### src/rtl/iis_tx_stream_pkg.sv
// Shared constants, FSM state encoding and parameter sanity checks for the I2S transmitter.
package iis_tx_stream_pkg;

  localparam int MODE_I2S = 0;
  localparam int MODE_LJ  = 1;

  typedef enum logic [3:0] {
    ST_IDLE   = 4'b0001,
    ST_WAIT_L = 4'b0010,
    ST_LEFT   = 4'b0100,
    ST_RIGHT  = 4'b1000
  } iis_state_e;

  function automatic bit widths_ok(input int data_w, input int slot_w, input int mode);
    return (data_w >= 8) && (data_w <= 32) && (slot_w >= data_w) && (slot_w <= 32) &&
           ((mode == MODE_I2S) || (mode == MODE_LJ));
  endfunction

endpackage

### src/rtl/iis_tx_stream_if.sv
// Sample-pair valid/ready stream feeding the I2S transmitter.
interface iis_tx_stream_if #(
  parameter int DATA_W = 24
);
  logic              s_valid;
  logic              s_ready;
  logic [DATA_W-1:0] s_ldata;
  logic [DATA_W-1:0] s_rdata;

  modport master (output s_valid, output s_ldata, output s_rdata, input s_ready);
  modport slave  (input s_valid, input s_ldata, input s_rdata, output s_ready);
endinterface

### src/rtl/iis_tx_stream_edge_sync.sv
// Two-flop synchroniser for a codec clock pin plus single-cycle rise/fall strobes.
module iis_edge_sync (
  input  logic i_clk,
  input  logic i_rst_n,
  input  logic i_d,
  output logic o_rise,
  output logic o_fall
);
  logic [1:0] r_sync;
  logic       r_prev;

  always_ff @(posedge i_clk or negedge i_rst_n) begin
    if (!i_rst_n) begin
      r_sync <= '0;
      r_prev <= 1'b0;
    end else begin
      r_sync <= {r_sync[0], i_d};
      r_prev <= r_sync[1];
    end
  end

  assign o_rise = r_sync[1] & ~r_prev;
  assign o_fall = ~r_sync[1] & r_prev;
endmodule

### src/rtl/iis_tx_stream.sv
// I2S / left-justified slave transmitter: one-entry sample hold, slot FSM, serialiser and error flags.
module iis_tx_stream
  import iis_tx_stream_pkg::*;
#(
  parameter int DATA_W = 24,
  parameter int SLOT_W = 32,
  parameter int MODE   = MODE_I2S
) (
  input  logic           clk_100m,
  input  logic           rst_n,
  input  logic           en,
  input  logic           bclk,
  input  logic           lrclk,
  iis_tx_stream_if.slave s,
  output logic           sdata_o,
  output logic           underrun,
  output logic           frame_err
);
  localparam int               CNT_W   = $clog2(SLOT_W + 1);
  localparam logic [CNT_W-1:0] CNT_MAX = CNT_W'(SLOT_W);

  if (!widths_ok(DATA_W, SLOT_W, MODE)) begin : g_bad_cfg
    $error("iis_tx_stream: unsupported DATA_W/SLOT_W/MODE combination");
  end

  iis_state_e        r_state, w_state_next;
  logic              w_bclk_fall, w_bclk_rise_unused, w_lr_rise, w_lr_fall;
  logic              w_l_start, w_r_start, w_accept, w_shift;
  logic              r_hold_full;
  logic [DATA_W-1:0] r_hold_l, r_hold_r, r_shl, r_shr, w_shl, w_shr;
  logic [CNT_W-1:0]  r_cnt, w_cnt;
  logic              r_skip, w_skip;
  logic              r_sdata, r_underrun, r_frame_err;

  iis_edge_sync u_bclk_sync (
    .i_clk (clk_100m), .i_rst_n(rst_n), .i_d(bclk),
    .o_rise(w_bclk_rise_unused), .o_fall(w_bclk_fall)
  );

  iis_edge_sync u_lr_sync (
    .i_clk (clk_100m), .i_rst_n(rst_n), .i_d(lrclk),
    .o_rise(w_lr_rise), .o_fall(w_lr_fall)
  );

  assign s.s_ready = en & ~r_hold_full & (r_state != ST_IDLE);
  assign w_accept  = s.s_valid & s.s_ready;

  always_ff @(posedge clk_100m or negedge rst_n) begin
    if (!rst_n) r_state <= ST_IDLE;
    else        r_state <= w_state_next;
  end

  always_comb begin
    w_state_next = r_state;
    w_l_start    = 1'b0;
    w_r_start    = 1'b0;
    case (r_state)
      ST_IDLE:   w_state_next = ST_WAIT_L;
      ST_WAIT_L: if (w_lr_fall) begin
        w_state_next = ST_LEFT;
        w_l_start    = 1'b1;
      end
      ST_LEFT, ST_RIGHT: begin
        if (w_lr_fall) begin
          w_state_next = ST_LEFT;
          w_l_start    = 1'b1;
        end else if (w_lr_rise) begin
          w_state_next = ST_RIGHT;
          w_r_start    = 1'b1;
        end
      end
      default:   w_state_next = ST_IDLE;
    endcase
    if (!en) begin
      w_state_next = ST_IDLE;
      w_l_start    = 1'b0;
      w_r_start    = 1'b0;
    end
  end

  // Slot-start values are resolved first so a coincident bclk_fall shifts the freshly loaded word.
  always_comb begin
    w_shl  = r_shl;
    w_shr  = r_shr;
    w_cnt  = r_cnt;
    w_skip = r_skip;
    if (w_l_start) begin
      if (r_hold_full) begin
        w_shl = r_hold_l;
        w_shr = r_hold_r;
      end else if (s.s_valid) begin
        w_shl = s.s_ldata;
        w_shr = s.s_rdata;
      end else begin
        w_shl = '0;
        w_shr = '0;
      end
      w_cnt  = '0;
      w_skip = (MODE == MODE_I2S);
    end else if (w_r_start) begin
      w_cnt  = '0;
      w_skip = (MODE == MODE_I2S);
    end
  end

  assign w_shift = w_bclk_fall & ((w_state_next == ST_LEFT) | (w_state_next == ST_RIGHT));

  always_ff @(posedge clk_100m or negedge rst_n) begin
    if (!rst_n) begin
      r_hold_full <= 1'b0;
      r_hold_l    <= '0;
      r_hold_r    <= '0;
      r_shl       <= '0;
      r_shr       <= '0;
      r_cnt       <= '0;
      r_skip      <= 1'b0;
      r_sdata     <= 1'b0;
      r_underrun  <= 1'b0;
      r_frame_err <= 1'b0;
    end else if (!en) begin
      r_hold_full <= 1'b0;
      r_hold_l    <= '0;
      r_hold_r    <= '0;
      r_shl       <= '0;
      r_shr       <= '0;
      r_cnt       <= '0;
      r_skip      <= 1'b0;
      r_sdata     <= 1'b0;
      r_underrun  <= 1'b0;
      r_frame_err <= 1'b0;
    end else begin
      r_underrun  <= w_l_start & ~r_hold_full & ~s.s_valid;
      r_frame_err <= (w_l_start | w_r_start) & (r_state != ST_WAIT_L) &
                     (r_cnt != '0) & (r_cnt < CNT_MAX);
      if (w_l_start && r_hold_full) begin
        r_hold_full <= 1'b0;
      end else if (w_accept && !w_l_start) begin
        r_hold_full <= 1'b1;
        r_hold_l    <= s.s_ldata;
        r_hold_r    <= s.s_rdata;
      end
      r_shl  <= w_shl;
      r_shr  <= w_shr;
      r_cnt  <= w_cnt;
      r_skip <= w_skip;
      if (w_shift) begin
        if (w_cnt < CNT_MAX) r_cnt <= w_cnt + CNT_W'(1);
        if (w_skip) begin
          r_sdata <= 1'b0;
          r_skip  <= 1'b0;
        end else if (w_state_next == ST_LEFT) begin
          r_sdata <= w_shl[DATA_W-1];
          r_shl   <= {w_shl[DATA_W-2:0], 1'b0};
        end else begin
          r_sdata <= w_shr[DATA_W-1];
          r_shr   <= {w_shr[DATA_W-2:0], 1'b0};
        end
      end
    end
  end

  assign sdata_o   = r_sdata;
  assign underrun  = r_underrun;
  assign frame_err = r_frame_err;
endmodule
### src/flat_wrapper.sv
// flat-port wrapper written by rule: the top's interface ports become plain ports
module iis_tx_stream_flat import iis_tx_stream_pkg::*;
#(
  parameter int DATA_W = 24,
  parameter int SLOT_W = 32,
  parameter int MODE   = MODE_I2S
)
  (clk_100m, rst_n, en, bclk, lrclk, sdata_o, underrun, frame_err, s_s_valid, s_s_ldata, s_s_rdata, s_s_ready);
  iis_tx_stream_if #(.DATA_W(DATA_W)) s_i ();
  input  logic clk_100m;
  input  logic rst_n;
  input  logic en;
  input  logic bclk;
  input  logic lrclk;
  output logic sdata_o;
  output logic underrun;
  output logic frame_err;
  input wire logic [$bits(s_i.s_valid)-1:0] s_s_valid;
  input wire logic [$bits(s_i.s_ldata)-1:0] s_s_ldata;
  input wire logic [$bits(s_i.s_rdata)-1:0] s_s_rdata;
  output wire logic [$bits(s_i.s_ready)-1:0] s_s_ready;
  assign s_i.s_valid = s_s_valid;
  assign s_i.s_ldata = s_s_ldata;
  assign s_i.s_rdata = s_s_rdata;
  assign s_s_ready = s_i.s_ready;
  iis_tx_stream #(.DATA_W(DATA_W), .SLOT_W(SLOT_W), .MODE(MODE)) u_core (.clk_100m(clk_100m), .rst_n(rst_n), .en(en), .bclk(bclk), .lrclk(lrclk), .s(s_i), .sdata_o(sdata_o), .underrun(underrun), .frame_err(frame_err));
endmodule
### config.mk
export PLATFORM = ihp-sg13g2
export DESIGN_NAME = iis_tx_stream_flat
export DESIGN_NICKNAME = d
export VERILOG_FILES = /design/src/rtl/iis_tx_stream_pkg.sv /design/src/rtl/iis_tx_stream_if.sv /design/src/rtl/iis_tx_stream_edge_sync.sv /design/src/rtl/iis_tx_stream.sv /design/src/flat_wrapper.sv
export SDC_FILE = /design/constraint.sdc
export NUM_CORES = 1
export LEC_CHECK = 0
export BUFFER_PORTS_ARGS = -buffer_cell sg13g2_buf_1
export CAP_MARGIN = 0
export CORE_MARGIN = 25
export CORE_UTILIZATION = 50
export CTS_CLUSTER_DIAMETER = 80
export DETAILED_ROUTE_END_ITERATION = 7
export PLACE_DENSITY = 0.7
export SYNTH_ARGS = -nofsm -noshare
export SYNTH_HDL_FRONTEND = slang
export SYNTH_SLANG_ARGS = --single-unit
export TNS_END_PERCENT = 50
### constraint.sdc
create_clock -name clk_100m -period 2.5 [get_ports clk_100m]
set_clock_uncertainty 0.1 [all_clocks]
set_input_delay 0.5 -clock clk_100m [delete_from_list [all_inputs] [get_ports clk_100m]]
set_output_delay 0.5 -clock clk_100m [all_outputs]
set_load 0.1 [all_outputs]
==> results of run 1 <==
final cells by class:
class / count / share of cell area [%]
sequential: 117 / 42.0
multi-input combinational: 477 / 36.9
timing repair buffer: 165 / 9.34
inverter: 7 / 0.279
clock buffer: 49 / 11.0
clock inverter: 11 / 0.439
power by group:
group	internal (W)	total, W	switching [W]
clock network	0.00191	0.00265	0.000739
registers	0.00261	0.00263	0.0000192
logic	0.000126	0.000340	0.000214
worst max-delay path, cell delays in order (launching register included):
cell      delay [ps]
dfrbpq_1         240
buf_1            160
or4_1            140
and3_1           140
buf_1            370
Yosys cell counts (3+ instances only):
master / count / area [um^2]
nor2_1: 5 / 36.3
inv_1: 7 / 38.1
o21ai_1: 56 / 508
buf_16: 6 / 272
nand2b_1: 4 / 36.3
buf_4: 12 / 174
nor3_1: 8 / 72.6
nor4_1: 3 / 32.7
nand3_1: 28 / 254
dfrbpq_1: 117 / 5730
nand2_1: 56 / 406
mux2_1: 26 / 472
a22oi_1: 50 / 542
and2_1: 6 / 54.4
buf_2: 24 / 218
a21oi_1: 29 / 263
or3_1: 23 / 292
nor2b_1: 56 / 508
buf_8: 5 / 118
a21o_1: 74 / 940
nand4_1: 28 / 305
and3_1: 9 / 114
buf_1: 20 / 145
registers in the layout, summed over array words and instances, names as in the netlist, 2 cells and up:
name                       flops
u_core.r_hold_l               24
u_core.r_hold_r               24
u_core.r_shl                  24
u_core.r_shr                  24
u_core.r_cnt                   6
u_core.r_state                 4
u_core.u_bclk_sync.r_sync      2
u_core.u_lr_sync.r_sync        2
logic make-up (layout without fill, tap and decap cells):
group / Yosys count / count (layout) / share of synthesized area (%)
AOI/OAI and AO/OA: 211 / 211 / 19.4
buffers and inverters: 74 / 232 / 8.22
and+or+nand+nor: 237 / 237 / 19.1
muxes: 26 / 26 / 4.02
DFF: 117 / 117 / 48.8
xor gates and xnor gates: 3 / 3 / 0.371
final timing paths:
path | start | endpoint | slack [ps] | cells after the start
worst max-delay path | u_core.r_state[1] | s_s_ready | 490 | 4
worst min-delay path | u_core.u_bclk_sync.r_sync[0] | u_core.u_bclk_sync.r_sync[1] | 100 | 0
worst max register to register | u_core.u_lr_sync.r_sync[1] | u_core.r_shl[12] | 630 | 8
worst min register to register | u_core.u_bclk_sync.r_sync[0] | u_core.u_bclk_sync.r_sync[1] | 100 | 0
max in group asynchronous | rst_n | u_core.r_hold_l[19] | 1230 | 4
min in group asynchronous | rst_n | u_core.r_hold_r[11] | 510 | 2
metrics by stage:
step                setup slack (ps)  cells
finish                           490    826
global route                     378    826
CTS                              459    826
detailed placement               332    766
global placement                 382    766
floorplan                        662    668
placed cells by master, fill, tap and decap left out, types with 7 or more instances in the layout:
master      n
or3_1      23
inv_1      18
nand3_1    28
and3_1      9
nor2b_1    56
nand2_1    56
mux2_1     26
buf_2       7
a21o_1     74
a22oi_1    50
dfrbpq_1  117
buf_8      37
buf_1     154
nor3_1      8
buf_16     16
o21ai_1    56
nand4_1    28
a21oi_1    29
layer usage:
metal,track usage (%),vias up
Metal4,0.190,7
Metal2,18.5,2589
Metal5,0,-
Metal3,11.7,121
Metal1,-,2810
==> results.sh, run 1 <==
export IMPL_finalSetupTns_ps=0
export IMPL_die_area_um2=41300
export IMPL_fillers=1222
export IMPL_drv_slew=0
export IMPL_hpwl_mm=16.5
export IMPL_drv_fanout=1
export IMPL_fin_util_pct=59.2
export IMPL_vias=5527
export IMPL_final_nets=871
export IMPL_syn_to_final_growth_pct=16.3
export IMPL_clock_path_buffers=3
export IMPL_period_share_pct=80.4
export IMPL_cap_viol_max_count=0
export IMPL_grtUsageTotal_pct=7.42
export IMPL_synth_fp_nets=722
export IMPL_synth_seq_cells=117
export IMPL_grt_overflow=0
export IMPL_routedWlPerCell_um=27.2
export IMPL_drt_iter0_drc=273
export IMPL_fmax_ghz=0.497
export IMPL_seq_area_um2=5730
export IMPL_drt_vias_per_instance=6.69
export IMPL_first_global_vias=5796
export IMPL_taps=0
export IMPL_period_needed_ps=2010
export IMPL_required_ps=1900
export IMPL_violations="max-fanout violations"
export IMPL_rsz0062_at_grt="false"
export IMPL_synthCells=668
export IMPL_crit_arrival_ps=1410
export IMPL_route_top_layer_used="Metal5"
export IMPL_fp_row_count=40
export IMPL_clock_latency_ps=370
export IMPL_post_cts_setup_buffers=0
export IMPL_cts_tree="built"
export IMPL_crit_type="reg2out"
export IMPL_dieHeight_um=203
export IMPL_metal4_length_um=714
export IMPL_cts_clk_slew_worst_paths_ps=20
export IMPL_gp_congestion=0.475
export IMPL_critPathLaunchType="flop"
export IMPL_die_x_um=203
export IMPL_wl_mm=22.5
export IMPL_htree_levels=5
export IMPL_drive_gt1_share_pct=7.75
export IMPL_power_w=0.00561
export IMPL_ys_types=33
export IMPL_cp_max_fo=7
export IMPL_hold_viol=0
export IMPL_yosys_warnings=1
export IMPL_setup_viol=0
export IMPL_vdd_drop_max_v=0.00803
export IMPL_placement_cell_area_um2=12100
export IMPL_io_pins=58
export IMPL_metal3_length_mm=9.91
export IMPL_grt_max_degree=17
export IMPL_powerDensity_nw_per_um2=411
export IMPL_placement_io_buffers=57
export IMPL_wirelength_metal2_mm=11.8
export IMPL_cts_sinks=117
export IMPL_drc_errors=0
export IMPL_antenna_found_initial=0
export IMPL_ant_nets=0
export IMPL_end_kind="output pin"
export IMPL_start_util_pct=50.9
export IMPL_multi_input_area_um2=5040
export IMPL_syn_area_per_cell_um2=17.6
export IMPL_cts_buffers=49
export IMPL_grt_pass1_wl_mm=36.2
export IMPL_fin_area_um2=13700
export IMPL_root_buffer="buf_8"
export IMPL_netlist_area_um2=11700
export IMPL_outcome="complete, but fails checks"
export IMPL_dr_pass1_iters=5
export IMPL_tightestPinTransition_ps=490
export IMPL_hold_buffers=0
export IMPL_ys_flop_type="dfrbpq_1"
export IMPL_p_leak_nw=675
export IMPL_slew_headroom_pct=80.5
export IMPL_cts_resized=0
export IMPL_fin_hold_ws_ps=95.7
export IMPL_worstHoldPathType="reg2reg"
export IMPL_core_area_um2=23100
export IMPL_antenna_cells=0
export IMPL_seq_area_frac_synth_pct=48.8
(Power assumes the default switching activity.)
==> inputs of run 2 (changes only) <==
- clock period: 2.5 -> 1.85 ns (I/O delays scaled with it)
==> run 2 against run 1 <==
Against the previous run:
- the run still ends with max-fanout violations unresolved
- sequential cell count unchanged
- sequential power increased by 35%
- worst hold slack got worse by 3.6 ps
- setup slack got worse by 320 ps
- non-clock buffer count increased by 21
- cell count increased by 2.5%
- via count increased by 0.98%
- critical endpoint is now u_core.r_shl[14]
- largest power group unchanged
==> results.sh, run 2 (same netlist as run 1, synthesis figures left out) <==
export IMPL_vias=5581
export IMPL_crit_arrival_ps=1810
export IMPL_grt_overflow=0
export IMPL_clock_path_buffers=3
export IMPL_syn_to_final_growth_pct=17.9
export IMPL_cp_cell_sequence="xor2_1 > mux2_1 > buf_2 > buf_1 > buf_1 > nand3_1 > nand2_1 > o21ai_1"
export IMPL_start_util_pct=50.9
export IMPL_fp_row_count=40
export IMPL_hpwl_mm=17.0
export IMPL_dieHeight_um=203
export IMPL_clock_latency_ps=370
export IMPL_tightestPinTransition_ps=428
export IMPL_drv_fanout=1
export IMPL_finalSetupTns_ps=0
export IMPL_cap_viol_max_count=0
export IMPL_fin_util_pct=60.0
export IMPL_rrSetupSlack_ps=170
export IMPL_min_from="u_core.u_lr_sync.r_sync[0]"
export IMPL_drive_gt1_share_pct=8.74
export IMPL_die_area_um2=41300
export IMPL_cp_slowest_cell="dfrbpq_1"
export IMPL_ant_nets=0
export IMPL_end_kind="flop"
export IMPL_final_nets=892
export IMPL_dp_slack_ps=103
export IMPL_r2r_start="u_core.r_state[3]"
export IMPL_first_global_vias=5839
export IMPL_placement_io_buffers=57
export IMPL_finalWorstSetupSlack_ps=175
export IMPL_cts_sinks=117
export IMPL_slew_headroom_pct=82.9
export IMPL_vdd_drop_max_v=0.00752
export IMPL_cts_tree="built"
export IMPL_htree_levels=5
export IMPL_cp_max_fo=8
export IMPL_root_buffer="buf_8"
export IMPL_p_leak_nw=668
export IMPL_final_cell_mix="buf_1, dfrbpq_1, a21o_1"
export IMPL_gp_congestion=0.475
export IMPL_crit_path_max_incr_delay_ps=250
export IMPL_antenna_cells=0
export IMPL_violations="max-fanout violations"
export IMPL_wl_mm=22.8
export IMPL_outcome="complete, but fails checks"
export IMPL_reg2reg_depth=8
export IMPL_io_pins=58
export IMPL_drc_errors=0
export IMPL_fillers=1201
export IMPL_period_share_pct=90.6
export IMPL_r2r_end="u_core.r_shl[14]"
export IMPL_dr_pass1_iters=5
export IMPL_hold_viol=0
export IMPL_routedWlPerCell_um=26.9
export IMPL_antenna_found_initial=0
export IMPL_min_to="u_core.u_lr_sync.r_sync[1]"
export IMPL_post_cts_setup_buffers=0
export IMPL_grt_max_degree=17
export IMPL_holdPathStages=0
export IMPL_taps=0
export IMPL_crit_top_cell="buf_1"
export IMPL_path_delay_family="buffers and inverters"
export IMPL_path_buf_inv=3
export IMPL_required_ps=1980
export IMPL_cts_clk_slew_worst_paths_ps=20
export IMPL_drt_vias_per_instance=6.59
export IMPL_cts_buffers=49
export IMPL_worstHoldPathType="reg2reg"
export IMPL_core_area_um2=23100
export IMPL_grtUsageTotal_pct=7.51
export IMPL_period_needed_ps=1680
export IMPL_fmax_ghz=0.597
export IMPL_grt_pass1_wl_mm=36.6
export IMPL_power_w=0.00762
export IMPL_die_x_um=203
export IMPL_powerDensity_nw_per_um2=550
export IMPL_setup_viol=0
export IMPL_rsz0062_at_grt="false"
export IMPL_critPathLaunchType="flop"
export IMPL_drv_slew=0
export IMPL_drt_iter0_drc=281
export IMPL_crit_type="reg2reg"
export IMPL_final_common_cell="buf_1"
[run 2: changes by cell type in the layout (fill, tap and decap cells not counted), sizes merged]
| cell | before | now |
|---|---|---|
| dlygate4sd3 | 0 | 2 |
| buf | 214 | 233 |
[run 2: per-layer routing]
layer,routed length (um),global-route usage (%)
Metal5,68,0
Metal2,11800,18.7
Metal3,10000,11.9
Metal4,844,0.169
[run 2: worst max-delay path by stage]
stage	startpoint	endpoint	depth (start not counted)
final	u_core.r_state[3]	u_core.r_shl[14]	8
after global routing	u_core.r_state[3]	u_core.r_shl[14]	8
after global placement	en	u_core.r_hold_l[23]	7
after detailed placement	en	u_core.r_shl[14]	9
after floorplan	en	u_core.r_hold_r[10]	7
after CTS	u_core.r_state[3]	u_core.r_shl[14]	8
[run 2: metrics by stage]
stage          cells  instance area [um^2]  hold WS [ps]
6_report         847                 13800          92.1
5_1_grt          847                 13800          71.2
4_1_cts          847                 13800          72.8
3_5_place_dp     785                 12300          89.1
3_3_place_gp     785                 12300          87.6
2_1_floorplan    668                 11700          83.6
[run 2: where the power goes]
| group | internal, W | switching [W] | total, W |
|---|---|---|---|
| clock | 0.00258 | 0.00102 | 0.00359 |
| combinational | 0.000180 | 0.000294 | 0.000475 |
| sequential | 0.00353 | 0.0000271 | 0.00355 |
| total | 0.00628 | 0.00134 | 0.00762 |
[run 2: final cells by class]
type                    instances  area, um^2  area share [%]
inverters                       7        38.1           0.275
clock buffers                  49        1500            10.9
repair buffers                186        1470            10.6
multi-input cells             477        5040            36.4
flip-flops and latches        117        5730            41.4
clock inverters                11        59.9           0.432
[run 2: worst reg2reg max path: stages (launching register included)]
cell,delay [ps]
dfrbpq_1,250
xor2_1,190
mux2_1,230
buf_2,160
buf_1,170
buf_1,160
nand3_1,130
nand2_1,80
o21ai_1,70
[run 2: repair_timing]
action | 4_1_cts | 5_1_grt
endpoints found under the hold margin | 2 | 0
hold buffers | 2 | 0
resized for setup | 0 | 0
==> inputs of run 3 (changes only) <==
- CORE_ASPECT_RATIO: default -> 0.6
==> run 3 against run 2 <==
Against the previous run:
- critical path depth decreased by 4
- the run still ends with max-fanout violations unresolved
- sequential power about the same
- cell count increased by 0.12%
- sequential cell count unchanged
- highest routed layer unchanged
- first-iteration DRC count increased by 18%
- combinational power increased by 3%
- clock-buffer cell count unchanged
- non-clock buffer count increased by 1
- via count increased by 0.82%
- wire length increased by 4.4%
- largest cell class unchanged
- global-route usage increased by 0.12 points
==> results.sh, run 3 (same netlist as run 1, synthesis figures left out) <==
export IMPL_final_common_cell="buf_1"
export IMPL_grtUsagemetal4_pct=0
export IMPL_cts_tree="built"
export IMPL_crit_path_max_incr_delay_ps=240
export IMPL_final_nets=893
export IMPL_cts_buffers=49
export IMPL_hold_viol=0
export IMPL_setup_viol=0
export IMPL_violations="max-fanout violations"
export IMPL_taps=0
export IMPL_ant_nets=0
export IMPL_cp_slowest_cell="or4_1"
export IMPL_fmax_ghz=0.585
export IMPL_min_from="u_core.u_lr_sync.r_sync[0]"
export IMPL_finalSetupTns_ps=0
export IMPL_fp_row_count=31
export IMPL_clock_path_buffers=3
export IMPL_routedWlPerCell_um=28.0
export IMPL_outcome="complete, but fails checks"
export IMPL_path_delay_family="simple AND/OR/NAND/NOR gates"
export IMPL_antenna_found_initial=0
export IMPL_dieHeight_um=169
export IMPL_gp_congestion=0.491
export IMPL_end_kind="output pin"
export IMPL_grt_overflow=0
export IMPL_p_leak_nw=673
export IMPL_cts_clk_slew_worst_paths_ps=20
export IMPL_cts_sinks=117
export IMPL_drt_vias_per_instance=6.64
export IMPL_required_ps=1380
export IMPL_placement_io_buffers=57
export IMPL_antenna_cells=0
export IMPL_fin_util_pct=60.2
export IMPL_critPathLaunchType="flop"
export IMPL_grt_pass1_wl_mm=38.1
export IMPL_worstHoldPathType="reg2reg"
export IMPL_vias=5627
export IMPL_path_buf_inv=2
export IMPL_start_util_pct=50.8
export IMPL_drc_errors=0
export IMPL_drive_gt1_share_pct=9.55
export IMPL_wl_mm=23.8
export IMPL_grt_use_metal3_pct=13.5
export IMPL_cp_cell_sequence="buf_1 > or4_1 > and3_1 > buf_8"
export IMPL_rsz0062_at_grt="false"
export IMPL_die_x_um=248
export IMPL_vdd_drop_max_v=0.0108
export IMPL_clock_latency_ps=370
export IMPL_core_area_um2=23100
export IMPL_dr_pass1_iters=4
export IMPL_grt_use_metal2_pct=17.4
export IMPL_cp_max_fo=7
export IMPL_first_global_vias=6023
export IMPL_cap_viol_max_count=0
export IMPL_die_area_um2=41800
export IMPL_drv_slew=0
export IMPL_crit_start="u_core.r_state[2]"
export IMPL_period_share_pct=92.5
export IMPL_fin_area_um2=13900
export IMPL_tightestPinTransition_ps=428
export IMPL_grt_max_degree=17
export IMPL_drt_iter0_drc=332
export IMPL_grtUsageTotal_pct=7.63
export IMPL_final_cell_mix="buf_1, dfrbpq_1, a21o_1"
export IMPL_io_pins=58
export IMPL_post_cts_setup_buffers=0
export IMPL_crit_arrival_ps=1240
export IMPL_syn_to_final_growth_pct=18.6
export IMPL_root_buffer="buf_8"
export IMPL_htree_levels=5
export IMPL_crit_type="reg2out"
export IMPL_slew_headroom_pct=82.9
export IMPL_powerDensity_nw_per_um2=548
export IMPL_hpwl_mm=17.9
export IMPL_busiest_layer="Metal2"
export IMPL_placement_cell_area_um2=12300
export IMPL_r2r_start="u_core.r_state[3]"
export IMPL_period_needed_ps=1710
export IMPL_drv_fanout=1
==> run 3: changes by cell type in the layout (fill, tap and decap cells not counted) <==
cell / change
buf_1: -5
buf_4: +5
buf_8: +2
buf_2: -1
mux2_1: -1
mux2_2: +1
==> run 3: path summary, 6_finish.rpt <==
| kind | end | depth (start not counted) | slack, ps |
|---|---|---|---|
| max | s_s_ready | 4 | 140 |
| min | u_core.u_lr_sync.r_sync[1] | 0 | 90 |
| max reg2reg | u_core.r_shl[9] | 8 | 190 |
| min reg2reg | u_core.u_lr_sync.r_sync[1] | 0 | 90 |
| max in group asynchronous | u_core.u_bclk_sync.r_prev | 4 | 870 |
| min in group asynchronous | u_core.u_bclk_sync.r_sync[0] | 1 | 310 |
==> run 3: per-layer routing <==
layer / part of all wire [%] / wire length (um) / up-vias
Metal3: 48 / 11400 / 104
Metal1: - / - / 2868
Metal4: 1.7 / 397 / 7
Metal2: 50 / 11900 / 2648
Metal5: 0.18 / 42 / -
==> run 3: repair_timing <==
item / 4_1_cts / 5_1_grt
gates resized for setup: 0 / 1
hold buffers: 2 / 0
setup endpoints to repair: 0 / 1
hold endpoints to repair: 2 / 0
==> run 3: cell type report <==
| class | instances | area, um^2 |
|---|---|---|
| fillers | 1181 | 9190 |
| flip-flops and latches | 117 | 5730 |
| clock buffers | 49 | 1500 |
| multi-input cells | 477 | 5050 |
| clock inverters | 11 | 59.9 |
| inverters | 7 | 38.1 |
| repair buffers | 187 | 1540 |
==> run 3: metrics by stage <==
stage	setup WS (ps)	hold slack, ps	instances	total power, W
floorplan	142	83.6	668	0.00388
global placement	100	88.8	786	0.00404
detailed placement	97.0	88.0	786	0.00406
CTS	130	77.5	848	0.00765
global route	63.0	77.3	848	0.00785
finish	140	91.6	848	0.00763
==> run 3: report_power, final <==
group | internal, W | total (W) | switching [W]
Sequential | 0.00353 | 0.00356 | 0.0000306
Clock | 0.00257 | 0.00358 | 0.00101
Combinational | 0.000187 | 0.000490 | 0.000302
Total | 0.00629 | 0.00763 | 0.00134
